`src/rtl/rc6_serial_rx.sv`:
```
`timescale 1ns/1ps
// rc6_serial_rx
// Input stage of the RC6 datapath. Samples a framed serial stream
// (clk_in / sta_in / data_in) in the clk domain, assembles BLOCK_W bits
// MSB-first and offers the block to the core through a valid/ready handshake.
//
// Ports:
//   clk         system clock, all flops on rising edge
//   reset       synchronous, active-high reset
//   clk_in      serial bit clock from pin (treated as data, edge-detected)
//   sta_in      frame strobe, high for the whole frame
//   data_in     serial data bit
//   data_out    assembled block, first received bit in the MSB
//   data_valid  data_out holds a complete, unconsumed block
//   data_ready  consumer accepts the block when high together with data_valid
//   frame_err   one-cycle pulse when a frame ends before BLOCK_W bits
//   overrun     sticky flag, a completed block was dropped; cleared by reset
module rc6_serial_rx #(
    parameter int SYNC_STAGES = 2,
    parameter int BLOCK_W     = 128
) (
    input  logic               clk,
    input  logic               reset,
    input  logic               clk_in,
    input  logic               sta_in,
    input  logic               data_in,
    output logic [BLOCK_W-1:0] data_out,
    output logic               data_valid,
    input  logic               data_ready,
    output logic               frame_err,
    output logic               overrun
);

    localparam int CNT_W = $clog2(BLOCK_W + 1);
    localparam logic [CNT_W-1:0] CNT_FULL = CNT_W'(BLOCK_W);

    typedef enum logic [1:0] {
        IDLE     = 2'd0,
        RECV     = 2'd1,
        LOAD     = 2'd2,
        WAIT_END = 2'd3
    } state_t;

    // Synchroniser chains, one per input pin.
    logic [SYNC_STAGES-1:0] clk_sync_q;
    logic [SYNC_STAGES-1:0] sta_sync_q;
    logic [SYNC_STAGES-1:0] dat_sync_q;

    genvar gi;
    generate
        for (gi = 0; gi < SYNC_STAGES; gi++) begin : g_sync
            if (gi == 0) begin : g_first
                always_ff @(posedge clk) begin
                    if (reset) begin
                        clk_sync_q[gi] <= 1'b0;
                        sta_sync_q[gi] <= 1'b0;
                        dat_sync_q[gi] <= 1'b0;
                    end else begin
                        clk_sync_q[gi] <= clk_in;
                        sta_sync_q[gi] <= sta_in;
                        dat_sync_q[gi] <= data_in;
                    end
                end
            end else begin : g_rest
                always_ff @(posedge clk) begin
                    if (reset) begin
                        clk_sync_q[gi] <= 1'b0;
                        sta_sync_q[gi] <= 1'b0;
                        dat_sync_q[gi] <= 1'b0;
                    end else begin
                        clk_sync_q[gi] <= clk_sync_q[gi-1];
                        sta_sync_q[gi] <= sta_sync_q[gi-1];
                        dat_sync_q[gi] <= dat_sync_q[gi-1];
                    end
                end
            end
        end
    endgenerate

    logic clk_s;
    logic sta_s;
    logic data_s;
    logic clk_s_d_q;
    logic sta_s_d_q;

    assign clk_s  = clk_sync_q[SYNC_STAGES-1];
    assign sta_s  = sta_sync_q[SYNC_STAGES-1];
    assign data_s = dat_sync_q[SYNC_STAGES-1];

    // Tracks which synchroniser stages hold real pin samples since reset.
    // The zeros left in the chain by reset are not a genuine low level, so a
    // frame already running at reset release must not look like a new
    // sta_rise; the top bit says sta_s_d_q is a real sample.
    logic [SYNC_STAGES:0] flush_q;

    always_ff @(posedge clk) begin
        if (reset) begin
            clk_s_d_q <= 1'b0;
            sta_s_d_q <= 1'b0;
            flush_q   <= '0;
        end else begin
            clk_s_d_q <= clk_s;
            sta_s_d_q <= sta_s;
            flush_q   <= {flush_q[SYNC_STAGES-1:0], 1'b1};
        end
    end

    logic bit_stb;
    logic sta_rise;
    logic sta_fall;

    assign bit_stb  = clk_s & ~clk_s_d_q;
    assign sta_rise = sta_s & ~sta_s_d_q & flush_q[SYNC_STAGES];
    assign sta_fall = ~sta_s & sta_s_d_q;

    // Frame FSM and datapath.
    state_t             state_q,    state_d;
    logic [CNT_W-1:0]   cnt_q,      cnt_d;
    logic [BLOCK_W-1:0] shift_q,    shift_d;
    logic [BLOCK_W-1:0] data_out_q, data_out_d;
    logic               valid_q,    valid_d;
    logic               err_q,      err_d;
    logic               ovr_q,      ovr_d;

    always_ff @(posedge clk) begin
        if (reset) begin
            state_q    <= IDLE;
            cnt_q      <= '0;
            shift_q    <= '0;
            data_out_q <= '0;
            valid_q    <= 1'b0;
            err_q      <= 1'b0;
            ovr_q      <= 1'b0;
        end else begin
            state_q    <= state_d;
            cnt_q      <= cnt_d;
            shift_q    <= shift_d;
            data_out_q <= data_out_d;
            valid_q    <= valid_d;
            err_q      <= err_d;
            ovr_q      <= ovr_d;
        end
    end

    always_comb begin
        state_d    = state_q;
        cnt_d      = cnt_q;
        shift_d    = shift_q;
        data_out_d = data_out_q;
        valid_d    = valid_q;
        err_d      = 1'b0;
        ovr_d      = ovr_q;

        if (valid_q && data_ready) begin
            valid_d = 1'b0;
        end

        case (state_q)
            IDLE: begin
                if (sta_rise) begin
                    cnt_d   = '0;
                    shift_d = '0;
                    state_d = RECV;
                end
            end
            RECV: begin
                // A full counter takes precedence: the frame is complete even
                // if the strobe drops right after the last bit.
                if (cnt_q == CNT_FULL) begin
                    state_d = LOAD;
                end else if (sta_fall) begin
                    err_d   = 1'b1;
                    state_d = IDLE;
                end else if (bit_stb && sta_s) begin
                    shift_d = {shift_q[BLOCK_W-2:0], data_s};
                    cnt_d   = cnt_q + CNT_W'(1);
                end
            end
            LOAD: begin
                // The output slot is free if empty or being emptied this cycle.
                if (!valid_q || data_ready) begin
                    data_out_d = shift_q;
                    valid_d    = 1'b1;
                end else begin
                    ovr_d = 1'b1;
                end
                state_d = WAIT_END;
            end
            WAIT_END: begin
                if (!sta_s) begin
                    state_d = IDLE;
                end
            end
            default: state_d = IDLE;
        endcase
    end

    assign data_out   = data_out_q;
    assign data_valid = valid_q;
    assign frame_err  = err_q;
    assign overrun    = ovr_q;

endmodule

```
`config.mk`:
```
export PLATFORM = ihp-sg13g2
export DESIGN_NAME = rc6_serial_rx
export DESIGN_NICKNAME = d
export VERILOG_FILES = /design/src/rtl/rc6_serial_rx.sv
export SDC_FILE = /design/constraint.sdc
export NUM_CORES = 1
export LEC_CHECK = 0
export BUFFER_PORTS_ARGS = -buffer_cell sg13g2_buf_1
export CORE_MARGIN = 24
export CORE_UTILIZATION = 40
export CTS_CLUSTER_SIZE = 6
export DETAILED_ROUTE_END_ITERATION = 8
export GPL_TIMING_DRIVEN = 0
export HOLD_SLACK_MARGIN = 0.03
export PLACE_DENSITY = 0.58
export SYNTH_ARGS = -nofsm -noshare
export SYNTH_HDL_FRONTEND = slang
export SYNTH_SLANG_ARGS = --single-unit
```
`constraint.sdc`:
```
create_clock -name clk -period 3.7 [get_ports clk]
set_clock_uncertainty 0.2 [all_clocks]
set_input_delay 0.185 -clock clk [delete_from_list [all_inputs] [get_ports clk]]
set_output_delay 0.185 -clock clk [all_outputs]
set_load 0.01 [all_outputs]
```
# Yosys cells after proc, flatten, opt, wreduce, memory -nomap -nowiden
# Cells that the tools add are included.
[totals]
regBits = 280
latchBits = 0
ram_bits = 0
romBits = 0
input_bits = 6
output_inout_bits = 131
word_cells = 68
memories = 0
[classes]
n_addsub = 1
multipliers = 0
n_div = 0
order_cmp = 0
eq_ne = 10
shifts = 0
muxes = 20
bitwise_logic = 9
n_reduce_logical = 11
[op_table]
columns = ["operator", "n"]
rows = [
  ["two-way mux 128 bit", 4],
  ["one-hot mux 128 bit (2 select lines)", 1],
  ["two-way mux 8 bit", 4],
  ["one-hot mux 8 bit (2 select lines)", 1],
  ["inequality test 2 bit (second input constant)", 5],
  ["adder 8 x 1 -> 8 bit (second input constant)", 1],
  ["equality test 8 bit (second input constant)", 1],
  ["two-way mux 2 bit", 4],
  ["one-hot mux 2 bit (4 select lines)", 1],
  ["two-way mux 1 bit", 5],
  ["inverter 1 bit", 5],
  ["AND reduction 5 bit", 1],
  ["bitwise AND 1 bit", 4],
  ["equality test 2 bit (second input constant)", 2],
  ["AND reduction 2 bit", 2],
  ["inequality test 3 bit (second input constant)", 1],
  ["AND reduction 3 bit", 1],
  ["OR reduction 3 bit", 1],
  ["equality test 2 x 1 -> 1 bit (second input constant)", 1],
  ["logical AND 1 bit", 2],
  ["logical NOT 2 bit", 1],
  ["nonzero test 2 bit", 1],
  ["logical NOT 1 bit", 1],
  ["logical OR 1 bit", 1],
]

# Logic depth before layout (Yosys ltp)
# Gate-level depths: netlist (run 1).
[logic_depth]
depth_word = 7
depth_mapped = 10
depth_no_buf = 5

# Least setup slack after synthesis (run 1)
# No wires, ideal clock.
[synth_path]
kind = "register to register"
start = "register cnt_q[3]"
end = "register cnt_q[1]"
arrival_ns = 1.015
slack_ns = 2.369
path_stages_with_launch = 9
path_buffers = 4
cell_sequence = "dfrbpq_1 > nor4_2 > nand4_1 > buf_4 > a21oi_1 > buf_4 > buf_8 > buf_8 > a21o_1"
[synth_between]
elab_chain_cells = 3
[synth_lines]
columns = ["item", "line", "source"]
rows = [
  ["from (decl)", "118", "logic [CNT_W-1:0] cnt_q, cnt_d;"],
  ["from (signal assigned)", "136", "cnt_q <= cnt_d;"],
  ["equality test 8 bit", "169", "if (cnt_q == CNT_FULL) begin"],
  ["inequality test 2 bit (no source line)", "-", ""],
  ["AND reduction 5 bit (no source line)", "-", ""],
]
# No other way between the ends.
# A chain may end at the register's enable or synchronous reset.

==> results of run 1 <==
## cell usage in the layout, fill, tap and decap left out, drive strengths merged
cell         Yosys  routed
nand2          388     388
buf             81     346
dfrbpq         280     280
tiehi            1     280
a21oi          134     134
o21ai          133     133
inv            131     132
nor2            16      16
nor2b           11      11
nand4            5       5
dlygate4sd3      0       5
nand3            4       4
xor2             4       4
nand2b           4       4
a21o             3       3
nand3b           2       2
and2             2       2
nor4             2       2
or2              1       1
xnor2            1       1
a22oi            1       1
or4              1       1
and4             1       1
a221oi           1       1
## area by class of cell
cell class | count | area share [%]
inverters | 131 | 2.61
plain buffers | 81 | 3.82
clock inverters | 1 | 0.0265
flip-flops and latches | 280 | 50.2
multi-input cells | 714 | 21.4
repair buffers | 213 | 5.82
clock buffers | 57 | 8.74
tie cells | 280 | 7.43
## metrics by stage
stage / setup slack [ns] / util [%]
detailed placement: 1.28 / 47.5
global placement: 2.04 / 46.5
CTS: 1.23 / 52.2
finish: 1.36 / 52.2
floorplan: 2.37 / -
global route: 1.09 / 52.2
## routing by layer
| layer | wire (um) | share of wire (%) |
|---|---|---|
| Metal4 | 461 | 1.2 |
| Metal2 | 21700 | 56 |
| Metal3 | 16600 | 43 |
| Metal5 | 16 | 0.041 |
## cell usage after synthesis, types with 4 or more instances
master and n:
sg13g2_nand2_1 388, sg13g2_nand4_1 5, sg13g2_buf_8 24, sg13g2_inv_1 131
sg13g2_dfrbpq_1 280, sg13g2_nor2_1 15, sg13g2_a21oi_1 134, sg13g2_buf_2 12
sg13g2_o21ai_1 133, sg13g2_xor2_1 4, sg13g2_nand3_1 4, sg13g2_buf_4 6
sg13g2_nor2b_1 11, sg13g2_buf_1 39
## power by group
part,switching [mW],internal [mW]
registers,0.000851,4.11
logic,0.0740,0.0288
clock network,0.947,2.05
## worst max-delay path, cell delays in order
cell,delay [ns]
sg13g2_dlygate4sd3_1,0.36
sg13g2_buf_2,0.10
sg13g2_buf_1,0.20
sg13g2_inv_1,0.11
sg13g2_o21ai_1,0.06
sg13g2_buf_2,0.11
sg13g2_a21oi_1,0.08
sg13g2_buf_4,0.12
sg13g2_buf_8,0.09
sg13g2_buf_1,0.38
sg13g2_buf_8,0.18
sg13g2_buf_1,0.16
sg13g2_nand2_1,0.09
sg13g2_o21ai_1,0.06
## registers in the layout, summed over array words and instances, names as in the netlist
signal and count:
sta_s_d_q 1, data_s 1, data_out 128, frame_err 1
clk_sync_q 1, flush_q 3, shift_q 128, clk_s 1
sta_sync_q 1, overrun 1, cnt_q 8, clk_s_d_q 1
data_valid 1, dat_sync_q 1, sta_s 1, state_q 2
## logic make-up after synthesis
kind of cell | after synthesis
simple gates | 437
buf+inv | 212
compound gates | 272
flops | 280
other cells | 1
xor+xnor | 5
## how the worst max path moves through the flow
stage	start	to	slack, ns	cells after the start
floorplan	cnt_q[3]$_SDFFE_PP0P_	cnt_q[1]$_SDFFE_PP0P_	2.37	8
global placement	data_ready	data_out[106]$_SDFFE_PP0P_	2.04	7
detailed placement	reset	shift_q[44]$_SDFFE_PP0P_	1.28	13
CTS	reset	shift_q[44]$_SDFFE_PP0P_	1.23	14
global route	reset	shift_q[44]$_SDFFE_PP0P_	1.09	14
finish	reset	shift_q[44]$_SDFFE_PP0P_	1.36	14
==> results, run 1 <==
- The end of the worst register-to-register path is shift_q[44]$_SDFFE_PP0P_.
- The mean cell area of the mapped netlist is 17.7 sq um.
- The clock net sink count is 280.
- Along the worst path, the maximum fanout reaches 8.
- The area growth from synthesis to layout is 28.2%.
- The floorplan step defined a die boundary enclosing 77,800 sq um.
- The run finished with clean final reports.
- The worst register-to-register path begins at state_q[1]$_SDFFE_PP0P_.
- The worst pin sits at a relative slew slack of 80.9%.
- For this run, the post-layout net count is 1,763.
- The count of unresolved DRC violations after routing is 0.
- Setup violations remaining at the end of the flow were counted as 0.
- For this run, the number of Yosys warnings is 1.
- The multi-input logic area is 5840 sq um.
- The standard cell area after detailed placement is 24,900 sq um.
- The count of endpoints failing hold in the final timing report was 0.
- For the final routed database, the setup TNS stands at 0 ns.
- The instance count after placement with tap cells included is 1,694.
- The total power per unit cell area is 264 nW/um^2.
- In the global route stage, Metal3 resource usage came out at 10.2%.
- The max-fanout violation count is 0.
- The first-pass GRT wire length is 60.1 mm.
- The max-cap check violation count is 0.
- Pin placement for this block handled 137 I/O pins.
- The nature of the critical path endpoint is a flip-flop.
- 0 antenna diodes ended up in the layout.
- The startpoint type of the worst setup path is a primary input.
- The synthesized design devotes to its leading area cell type 64.3% of total area.
- The register area share after synthesis is 64.3%.
- The number of post-CTS setup repair buffers is 0.
- The sum of internal, switching and leakage power is 7.21 mW.
- The first-pass iteration count of the detailed router is 4.
- The die height is 279 um.
- The number of cells on the worst reg-to-reg path is 13.
- The overall via count from detail_route is 8,598.
- After synthesis, the share of cell area in mux cells is 0%.
- After floorplanning, the core was divided into 60 placement rows.
- For the worst setup path, the data arrival time is 2.31 ns.
- Registers take 13,700 sq um.
- For this run, global-route usage on Metal4 was measured as 0%.
- The number of antenna violations at the first check in global routing came to 0.
- After global routing the overflow that remains totals 0.
- The synthesized netlist devotes 15.4% of its cell area to simple gates.
- The region available for standard cell placement spans 52,400 sq um.
- The category of the most critical setup path is primary input to flip-flop.
- The share of the synthesized area in compound gates (AO/OA/AOI/OAI) is 11.7%.
- The root buffer cell chosen for the clock tree is sg13g2_buf_8.
- Dividing the detail-routed wire length by the instance count gives 22.1 um.
- The worst hold path class is flip-flop to flip-flop.
- The H-tree depth is 3.
- The number of well-tap cells placed is 0.
- For this run, the number of standard cells in the final layout without fillers is 1,757.
- The worst register-to-register path has a setup slack of 1.49 ns.
- The number of pins with negative max-slew slack in the final report was 0.
- The number of global-route vias before repair is 8,935.
- The ratio of final minimum period to clock period is 63.4%.
- For this block, the initial DRC count from the detailed router was 317.
- For hold timing, the worst endpoint is sta_s$_SDFF_PP0_.
- The final instance area is 27,300 sq um.
- The number of hold buffers added after CTS was 5.
- No sink is reached through more buffers than the 3 on the longest clock path.
- Setup repair after global routing left no endpoint under its margin.
- The starting utilization of the core area is 40.7%.
- The number of buffers created by CTS is 56.
- The smallest hold slack is 0.0542 ns.
- The cell count after synthesis is 1,207.
- The number of filler instances in the final layout is 2,980.
- After synthesis, the largest family of logic cells by area is simple AND/OR/NAND/NOR gates.
- The die is 279 um wide.
- The placer's final routability congestion estimate is 0.505.
- The clock-pin slew on the worst setup and hold paths is 0.02 ns.
- Summed over all cells, the static leakage comes to 1700 nW.
- After synthesis the cells add up to 21,300 sq um.
- Of the cells placed in the final design, the portion with a size suffix greater than 1 is 5.86%.
- The count of cell types in the netlist is 29.
- For the worst-skew pair, the clock arrives at the later sink with an insertion delay of 0.32 ns.
- For the pin with the worst max-slew slack, the measured transition is 0.478 ns.
- Sorting the synthesized cells by area gives the leading types as sg13g2_dfrbpq_1 (64%), sg13g2_nand2_1 (13%), sg13g2_a21oi_1 (5.7%).
- The TritonCTS clock tree is done.
- Counting instances, the worst hold path has a depth of 1.
- Once detail routing completed, the nets flagged for antenna violations numbered 0.
- Entering global routing, the biggest net connects 9 pins.
- The cell accounting for the most synthesized area is sg13g2_dfrbpq_1.
- The via-per-instance ratio is 4.89.
- After Yosys synthesis, XOR and XNOR cells account for 0.340% of the synthesized area.
- The register bit total from synthesis is 280.
- Global routing used 16.6% of the available Metal2 tracks.
- The maximum clock rate is 0.427 GHz.
- The number of instances resized during post-cts repair is 0.
- The startpoint of the most critical hold path is sta_sync_q[0]$_SDFF_PP0_.
- The routed design has 38.8 mm of wire.
- Input and output buffers added on the ports amount to 135.
- After global routing, the most crowded layer is Metal2.
- The endpoint required time on the critical path is 3.67 ns.
- VDD sags by at most 8990 uV.
- The global-route total usage across every layer is 6.54%.
- Counting I/O delays and the setup requirement, the final critical path takes 2.34 ns.
- In the synthesized netlist the dominant register cell turns out to be sg13g2_dfrbpq_1.
- Once detailed placement completed, the half-perimeter wirelength came to 30.3 mm.
(Power assumes the default switching activity.)
==> run 2, diff against run 1 <==
==> constraint.sdc (replaced) <==
create_clock -name clk -period 2.2 [get_ports clk]
set_clock_uncertainty 0.2 [all_clocks]
set_input_delay 0.11 -clock clk [delete_from_list [all_inputs] [get_ports clk]]
set_output_delay 0.11 -clock clk [all_outputs]
set_load 0.01 [all_outputs]
==> run 2 against run 1 <==
  * Critical path depth fell by 3
  * Wire length about the same
  * Final cell count unchanged
  * Worst setup slack worse by 1.1 ns
  * First-iteration DRC count did not move
  * Non-clock buffer count unchanged
  * Design area barely moved
  * Die area unchanged
  * Largest power group unchanged
==> results, run 2 (synthesized netlist as in run 1, its figures left out) <==
- The flow ran to the end, and the final reports show no timing, DRC or antenna violations.
- The Metal3 layer usage reported by global route is 10.2% (unchanged).
- The die height is 279 um (unchanged).
- The wire length on Metal3 is 16.6 mm (+0.13%).
- The sum of internal, switching and leakage power is 12.1 mW (+68%).
- The residual overflow from global routing is 0 (unchanged).
- The pin count of the biggest net entering global routing is 9 (unchanged).
- The number of post-CTS setup repair buffers is 0 (unchanged).
- The endpoint required time on the critical path is 2.17 ns (-1.50 ns).
- The count of unresolved DRC violations after routing is 0 (unchanged).
- The final routed wire length divided by cell count was 22.1 um (about the same).
- The number of nets with antenna violations after routing is 0 (unchanged).
- The TritonCTS clock tree is done.
- The number of buffers on the longest clock path is 3 (unchanged).
- The count of endpoints failing hold in the final timing report is 0 (unchanged).
- Among all stages on the critical path, the largest delay is contributed by sg13g2_buf_2.
- The number of I/O pins is 137 (unchanged).
- The peak supply drop came to 15,100 uV (+68%).
- The layout cell share with drive strength beyond 1 is 5.98% (+0.11 points).
- The net count reported at finish came to 1,763 (unchanged).
- The critical path goes through buf_8, buf_1, nand2b_2, nor2_2, nand3_1, buf_4, buf_8, buf_2, buf_8, buf_1, o21ai_1.
- The root buffer selected by CTS is sg13g2_buf_8.
- The number of antenna violations at the first check in global routing was 0 (unchanged).
- The worst setup slack before clock tree synthesis is -0.147 ns (-1.42 ns).
- The H-tree depth was 3 (unchanged).
- The insertion delay to the later sink of the worst-skew pair came to 0.32 ns (about the same).
- The via-per-instance ratio is 4.89 (about the same).
- The top fanout value on the critical path is 8 (unchanged).
- The number of design-rule violations left by the first detailed-router iteration is 317 (unchanged).
- The area of the core is 52,400 sq um (unchanged).
- The area growth from synthesis to layout is 28.2% (about the same).
- The number of antenna repair diodes came to 0 (unchanged).
- The most common cell after layout, fill and taps aside is sg13g2_nand2_1.
- The global routing Metal4 resource utilization is 0% (unchanged).
- The accumulated negative setup slack was 0 ns (unchanged).
- The placer's final routability congestion estimate is 0.505 (unchanged).
- The maximum clock rate is 0.504 GHz.
- The static power due to leakage is 1700 nW (about the same).
- The number of well-tap cells placed was 0 (unchanged).
- The total power per unit cell area is 443 nW/um^2 (+68%).
- The number of buffers created by CTS came to 56 (unchanged).
- The count of input and output buffers is 135 (unchanged).
- The total wire length was 38.8 mm (about the same).
- The clock net sink count is 280 (unchanged).
- The starting utilization of the core area is 40.7% (unchanged).
- The first-pass iteration count of the detailed router came to 5 (+1).
- The worst setup path is captured at a flip-flop.
- The max-cap check violation count was 0 (unchanged).
- The max-fanout violation count is 0 (unchanged).
- The sum of Metal4 wire segment lengths after detailed routing is 446 um (-3.3%).
- The worst setup path is of the flip-flop to flip-flop kind.
- The worst path in the final design needs a cycle of 1.98 ns, including I/O delays and setup.
- The final HPWL from detailed placement is 30.3 mm (unchanged).
- The routed length on Metal2 is 21.7 mm (about the same).
- The data arrival at the endpoint of the critical path came to 1.95 ns (-0.36 ns).
- The top cell types in the final layout, fill and taps aside, are sg13g2_nand2_1 (388), sg13g2_dfrbpq_1 (280), sg13g2_tiehi (280).
- The relative max-transition margin was 87.6% (+6.7 points).
- The worst hold path class is flip-flop to flip-flop.
- The first-pass GRT wire length was 60.1 mm (unchanged).
- Setup repair after global routing left no endpoint under its margin.
- The die outline area came to 77,800 sq um (unchanged).
- The number of endpoints failing setup at the final stage was 0 (unchanged).
- The final core area utilization is 52.2% (about the same).
- The width of the die was 279 um (unchanged).
- The worst setup margin is 0.218 ns (-1.14 ns).
- The overall via count from detail_route is 8,596 (-0.023%).
- The number of global-route vias before repair was 8,935 (unchanged).
- The standard cell area after detailed placement is 24,900 sq um (unchanged).
- The most numerous cell type found on the critical path is sg13g2_buf_8.
- The pin slew with the least headroom to its limit is 0.311 ns (-0.167 ns).
- STA classifies the critical path startpoint as a flip-flop.
- The global-route track usage on Metal2 is 16.6% (unchanged).
- The final critical path takes up 90.1% of the cycle.
- In this run the most used layer during global routing was Metal2.
- The final instance area came to 27,300 sq um (about the same).
- The number of pins with negative max-slew slack in the final report is 0 (unchanged).
- The largest stage delay on the critical path was 0.21 ns (-0.17 ns).
- The clock-pin slew on the worst setup and hold paths is 0.02 ns (about the same).
- The global-route total usage across every layer is 6.54% (unchanged).
- The site row count is 60 (unchanged).
-- run 2: cell types whose count changed in the layout (fill, tap and decap cells not counted) --
cell,change
sg13g2_buf_4,+1
sg13g2_buf_2,+1
sg13g2_buf_1,-2
-- run 2: worst paths after layout --
path | startpoint | endpoint | slack (ns) | depth (start not counted)
worst max-delay path | state_q[1]$_SDFFE_PP0P_ | shift_q[44]$_SDFFE_PP0P_ | 0.22 | 11
worst min-delay path | sta_sync_q[0]$_SDFF_PP0_ | sta_s$_SDFF_PP0_ | 0.05 | 1
worst max register to register | state_q[1]$_SDFFE_PP0P_ | shift_q[44]$_SDFFE_PP0P_ | 0.22 | 11
worst min register to register | sta_sync_q[0]$_SDFF_PP0_ | sta_s$_SDFF_PP0_ | 0.05 | 1
-- run 2: where the power goes --
group	internal, mW	total, mW	switching (mW)
Clock	3.45	5.04	1.59
Sequential	6.91	6.91	0.00143
Combinational	0.0478	0.172	0.124
-- run 2: area by class of cell --
cell class	instances	area (sq um)
clock inverters	1	7.26
repair buffers	213	1600
tie cells	280	2030
plain buffers	81	1050
inverters	131	713
multi-input cells	714	5840
flip-flops and latches	280	13700
fillers	2978	25000
clock buffers	57	2390
-- run 2: metal layers --
metal   share of wire, %  vias up
Metal1                 -     4867
Metal2                56     3654
Metal3                43       75
Metal4               1.2        0
Metal5                 0        -
-- run 2: timing repair --
| action | CTS | global route |
|---|---|---|
| cloned | 0 | 0 |
| hold endpoints to repair | 13 | 0 |
| hold buffers | 5 | 0 |
| setup endpoints to repair | 65 | 64 |
| gates resized for setup | 2 | 1 |
-- run 2: worst max-delay path: cells and delay by family (launching register included) --
family                 cells  cell delay [ns]
AOI/OAI and AO/OA          1             0.14
buffers and inverters      7             0.87
DFF                        1             0.18
and+or+nand+nor            3             0.46
-- run 2: metrics by stage --
stage / hold slack, ns / std cells
2_1_floorplan: 0.000128 / 1486
3_3_place_gp: 0.0478 / 1621
3_5_place_dp: 0.0478 / 1694
4_1_cts: 0.0539 / 1757
5_1_grt: 0.0643 / 1757
6_report: 0.0542 / 1757
==> run 3, diff against run 2 <==
--- a/config.mk
+++ b/config.mk
@@ -7,12 +7,12 @@
 export LEC_CHECK = 0
 export BUFFER_PORTS_ARGS = -buffer_cell sg13g2_buf_1
 export CORE_MARGIN = 24
-export CORE_UTILIZATION = 40
+export CORE_UTILIZATION = 35
 export CTS_CLUSTER_SIZE = 6
 export DETAILED_ROUTE_END_ITERATION = 8
 export GPL_TIMING_DRIVEN = 0
 export HOLD_SLACK_MARGIN = 0.03
-export PLACE_DENSITY = 0.58
+export PLACE_DENSITY = 0.52
 export SYNTH_ARGS = -nofsm -noshare
 export SYNTH_HDL_FRONTEND = slang
 export SYNTH_SLANG_ARGS = --single-unit
==> run 3 against run 2 <==
  * Critical path depth shrank 1
  * Clock power grew 1%
  * Non-clock buffer count is the same
  * First-iteration DRC count shrank 20%
  * Via count shrank 1.9%
  * Register-to-register slack is essentially flat
  * Core utilization shrank 6.4 points
  * Global-route usage shrank 0.49 points
  * Wire length grew 3.0%
  * Worst setup slack gained 0.0077 ns
  * Fmax grew 0.39%
  * Die area grew 12%
  * Critical endpoint is now data_out[100]$_SDFFE_PP0P_
==> results, run 3 (synthesized netlist as in run 1, its figures left out) <==
- The flow ran to the end, and the final reports show no timing, DRC or antenna violations.
- The wire length on Metal3 is 17.6 mm (+5.5%).
- The total wire length is 39.9 mm (+3.0%).
- The pin count of the biggest net entering global routing is 9 (unchanged).
- The static power due to leakage is 2140 nW (+26%).
- The area of the core is 59,700 sq um (+14%).
- The count of unresolved DRC violations after routing is 0 (unchanged).
- The number of I/O pins is 137 (unchanged).
- The first-pass iteration count of the detailed router was 4 (-1).
- The first-pass GRT wire length is 61.3 mm (+2.1%).
- The die outline area is 86,900 sq um (+12%).
- The accumulated negative setup slack came to 0 ns (unchanged).
- The fraction of power consumed by the clock network is 41.8% (+0.2 points).
- The number of global-route vias before repair was 9,107 (+1.9%).
- The number of buffers created by CTS is 56 (unchanged).
- The root buffer selected by CTS is sg13g2_buf_8.
- In this run the worst hold path is classified as flip-flop to flip-flop.
- The count of input and output buffers is 135 (unchanged).
- The relative max-transition margin is 87.5% (about the same).
- The critical path goes through buf_8, buf_1, nor2b_1, nand2_1, buf_1, buf_1, buf_1, buf_1, nand2_1, a21oi_1.
- The routed length on Metal2 is 22.3 mm (+3.0%).
- The endpoint required time on the critical path is 2.19 ns (+0.02 ns).
- The cell with the largest stage delay on the worst path is sg13g2_buf_1.
- The data arrival at the endpoint of the critical path is 1.97 ns (+0.02 ns).
- The total power per unit cell area is 445 nW/um^2 (+0.37%).
- The H-tree depth is 3 (unchanged).
- The share of power burned in registers came to 56.8% (-0.2 points).
- The site row count came to 64 (+6.7%).
- The net count reported at finish is 1,763 (unchanged).
- STA classifies the critical path endpoint as a flip-flop.
- The kind of cell adding the most delay to the critical path is buffers and inverters.
- The number of nets with antenna violations after routing is 0 (unchanged).
- The number of antenna violations at the first check in global routing is 0 (unchanged).
- The die height is 295 um (+5.7%).
- The worst setup path is of the flip-flop to flip-flop kind.
- The global-route total usage across every layer is 6.05% (-0.49 points).
- The max-fanout violation count is 0 (unchanged).
- The maximum clock rate is 0.506 GHz (+0.39%).
- The number of design-rule violations left by the first detailed-router iteration is 254 (-20%).
- The residual overflow from global routing is 0 (unchanged).
- The sum of internal, switching and leakage power is 12.2 mW (+0.39%).
- The area growth from synthesis to layout is 28.3% (about the same).
- The switching power total is 1.77 mW (+2.8%).
- The number of antenna repair diodes is 0 (unchanged).
- The clock period minus final worst setup slack was 1.97 ns (-0.00774 ns).
- The internal power is 10.4 mW (about the same).
- The placer's final routability congestion estimate is 0.489 (-3.1%).
- The number of endpoints failing setup at the final stage is 0 (unchanged).
- The via-per-instance ratio is 4.80 (-1.9%).
- The ratio of final minimum period to clock period is 89.8% (-0.35 points).
- In the layout the commonest cells are sg13g2_nand2_1 (388), sg13g2_dfrbpq_1 (280), sg13g2_tiehi (280).
- The final HPWL from detailed placement came to 30.8 mm (+1.7%).
- The number of buffers on the longest clock path is 3 (unchanged).
- The clock net sink count is 280 (unchanged).
- The most frequent cell on the critical path is sg13g2_buf_1.
- The final core area utilization came to 45.8% (-6.4 points).
- The top fanout value on the critical path came to 8 (unchanged).
- The max-cap check violation count was 0 (unchanged).
- The sum of Metal4 wire segment lengths after detailed routing is 42 um (-91%).
- Leaving out fill and tap cells, the most frequent cell in the layout is sg13g2_nand2_1.
- The overall via count from detail_route is 8,434 (-1.9%).
- The peak supply drop came to 5810 uV (-62%).
- The TritonCTS clock tree is done.
- Setup repair after global routing left no endpoint under its margin.
- The switching portion of total power is 14.5% (+0.33 points).
- The insertion delay to the later sink of the worst-skew pair is 0.33 ns (about the same).
- The clock-pin slew on the worst setup and hold paths was 0.02 ns (about the same).
- The number of well-tap cells placed is 0 (unchanged).
- The final routed wire length divided by cell count is 22.7 um (+3.0%).
- The number of post-CTS setup repair buffers is 0 (unchanged).
- The starting utilization of the core area is 35.7% (-5.0 points).
- The pin slew with the least headroom to its limit is 0.313 ns (+0.00172 ns).
- The sum of buffers and inverters on the critical path is 6 (-1).
- The worst setup path is launched from a flip-flop.
- The combinational share of power was 1.4% (about the same).
- The largest stage delay on the critical path is 0.32 ns (+0.11 ns).
- The number of pins with negative max-slew slack in the final report is 0 (unchanged).
- The layout cell share with drive strength beyond 1 is 5.98% (unchanged).
- The width of the die came to 295 um (+5.7%).
- The count of endpoints failing hold in the final timing report is 0 (unchanged).
==> run 3: changes by cell type in the layout (fill, tap and decap cells not counted) <==
cell	delta
sg13g2_buf_4	+1
sg13g2_buf_2	-1
==> run 3: routing by layer <==
metal | part of all wire (%) | vias to the layer above | GRT usage [%]
Metal1 | - | 4874 | -
Metal2 | 56 | 3543 | 14.8
Metal3 | 44 | 17 | 9.90
Metal4 | 0.11 | 0 | 0
Metal5 | 0 | - | 0
==> run 3: through the flow <==
| step | cells | hold WS [ns] | cell area [sq um] | setup WS, ns |
|---|---|---|---|---|
| after floorplan | 1486 | 0.000128 | 23300 | 0.869 |
| after global placement | 1621 | 0.0477 | 24300 | 0.520 |
| after detailed placement | 1694 | 0.0507 | 24900 | -0.126 |
| after CTS | 1757 | 0.0538 | 27300 | 0.0685 |
| after global routing | 1757 | 0.0566 | 27400 | 0.0195 |
| final | 1757 | 0.0579 | 27400 | 0.225 |
==> run 3: power by group through the flow <==
stage / registers, mW / logic, mW / clock network [mW]
3_5_place_dp: 6.96 / 0.164 / 0
5_1_grt: 6.91 / 0.199 / 5.38
6_report: 6.91 / 0.171 / 5.09
3_3_place_gp: 6.96 / 0.149 / 0
4_1_cts: 6.91 / 0.169 / 5.19
2_1_floorplan: 6.96 / 0.116 / 0
==> run 3: timing repair <==
action | 4_1_cts | 5_1_grt
cloned | 0 | 0
hold endpoints to repair | 22 | 0
resized for setup | 2 | 2
setup endpoints to repair | 84 | 64
hold buffers | 5 | 0
==> run 3: layout make-up <==
type                            instances  area [sq um]
Sequential cell                       280         13700
Clock buffer                           57          2390
Timing Repair Buffer                  213          1610
Inverter                              131           713
Multi-Input combinational cell        714          5840
Buffer                                 81          1050
Clock inverter                          1          7.26
Tie cell                              280          2030
Fill cell                            3631         32300
==> run 3: worst reg2reg max path, stage by stage, from the launching register on <==
cell	delay, ns
sg13g2_dfrbpq_1	0.18
sg13g2_buf_8	0.08
sg13g2_buf_1	0.13
sg13g2_nor2b_1	0.11
sg13g2_nand2_1	0.06
sg13g2_buf_1	0.18
sg13g2_buf_1	0.32
sg13g2_buf_1	0.19
sg13g2_buf_1	0.22
sg13g2_nand2_1	0.10
sg13g2_a21oi_1	0.09
==> run 3: worst paths after layout <==
path                                               start                    endpoint  slack (ns)  cells past startpoint
worst max-delay path             state_q[1]$_SDFFE_PP0P_  data_out[100]$_SDFFE_PP0P_        0.23                     10
worst min-delay path            dat_sync_q[0]$_SDFF_PP0_           data_s$_SDFF_PP0_        0.06                      1
worst max register to register   state_q[1]$_SDFFE_PP0P_  data_out[100]$_SDFFE_PP0P_        0.23                     10
worst min register to register  dat_sync_q[0]$_SDFF_PP0_           data_s$_SDFF_PP0_        0.06                      1
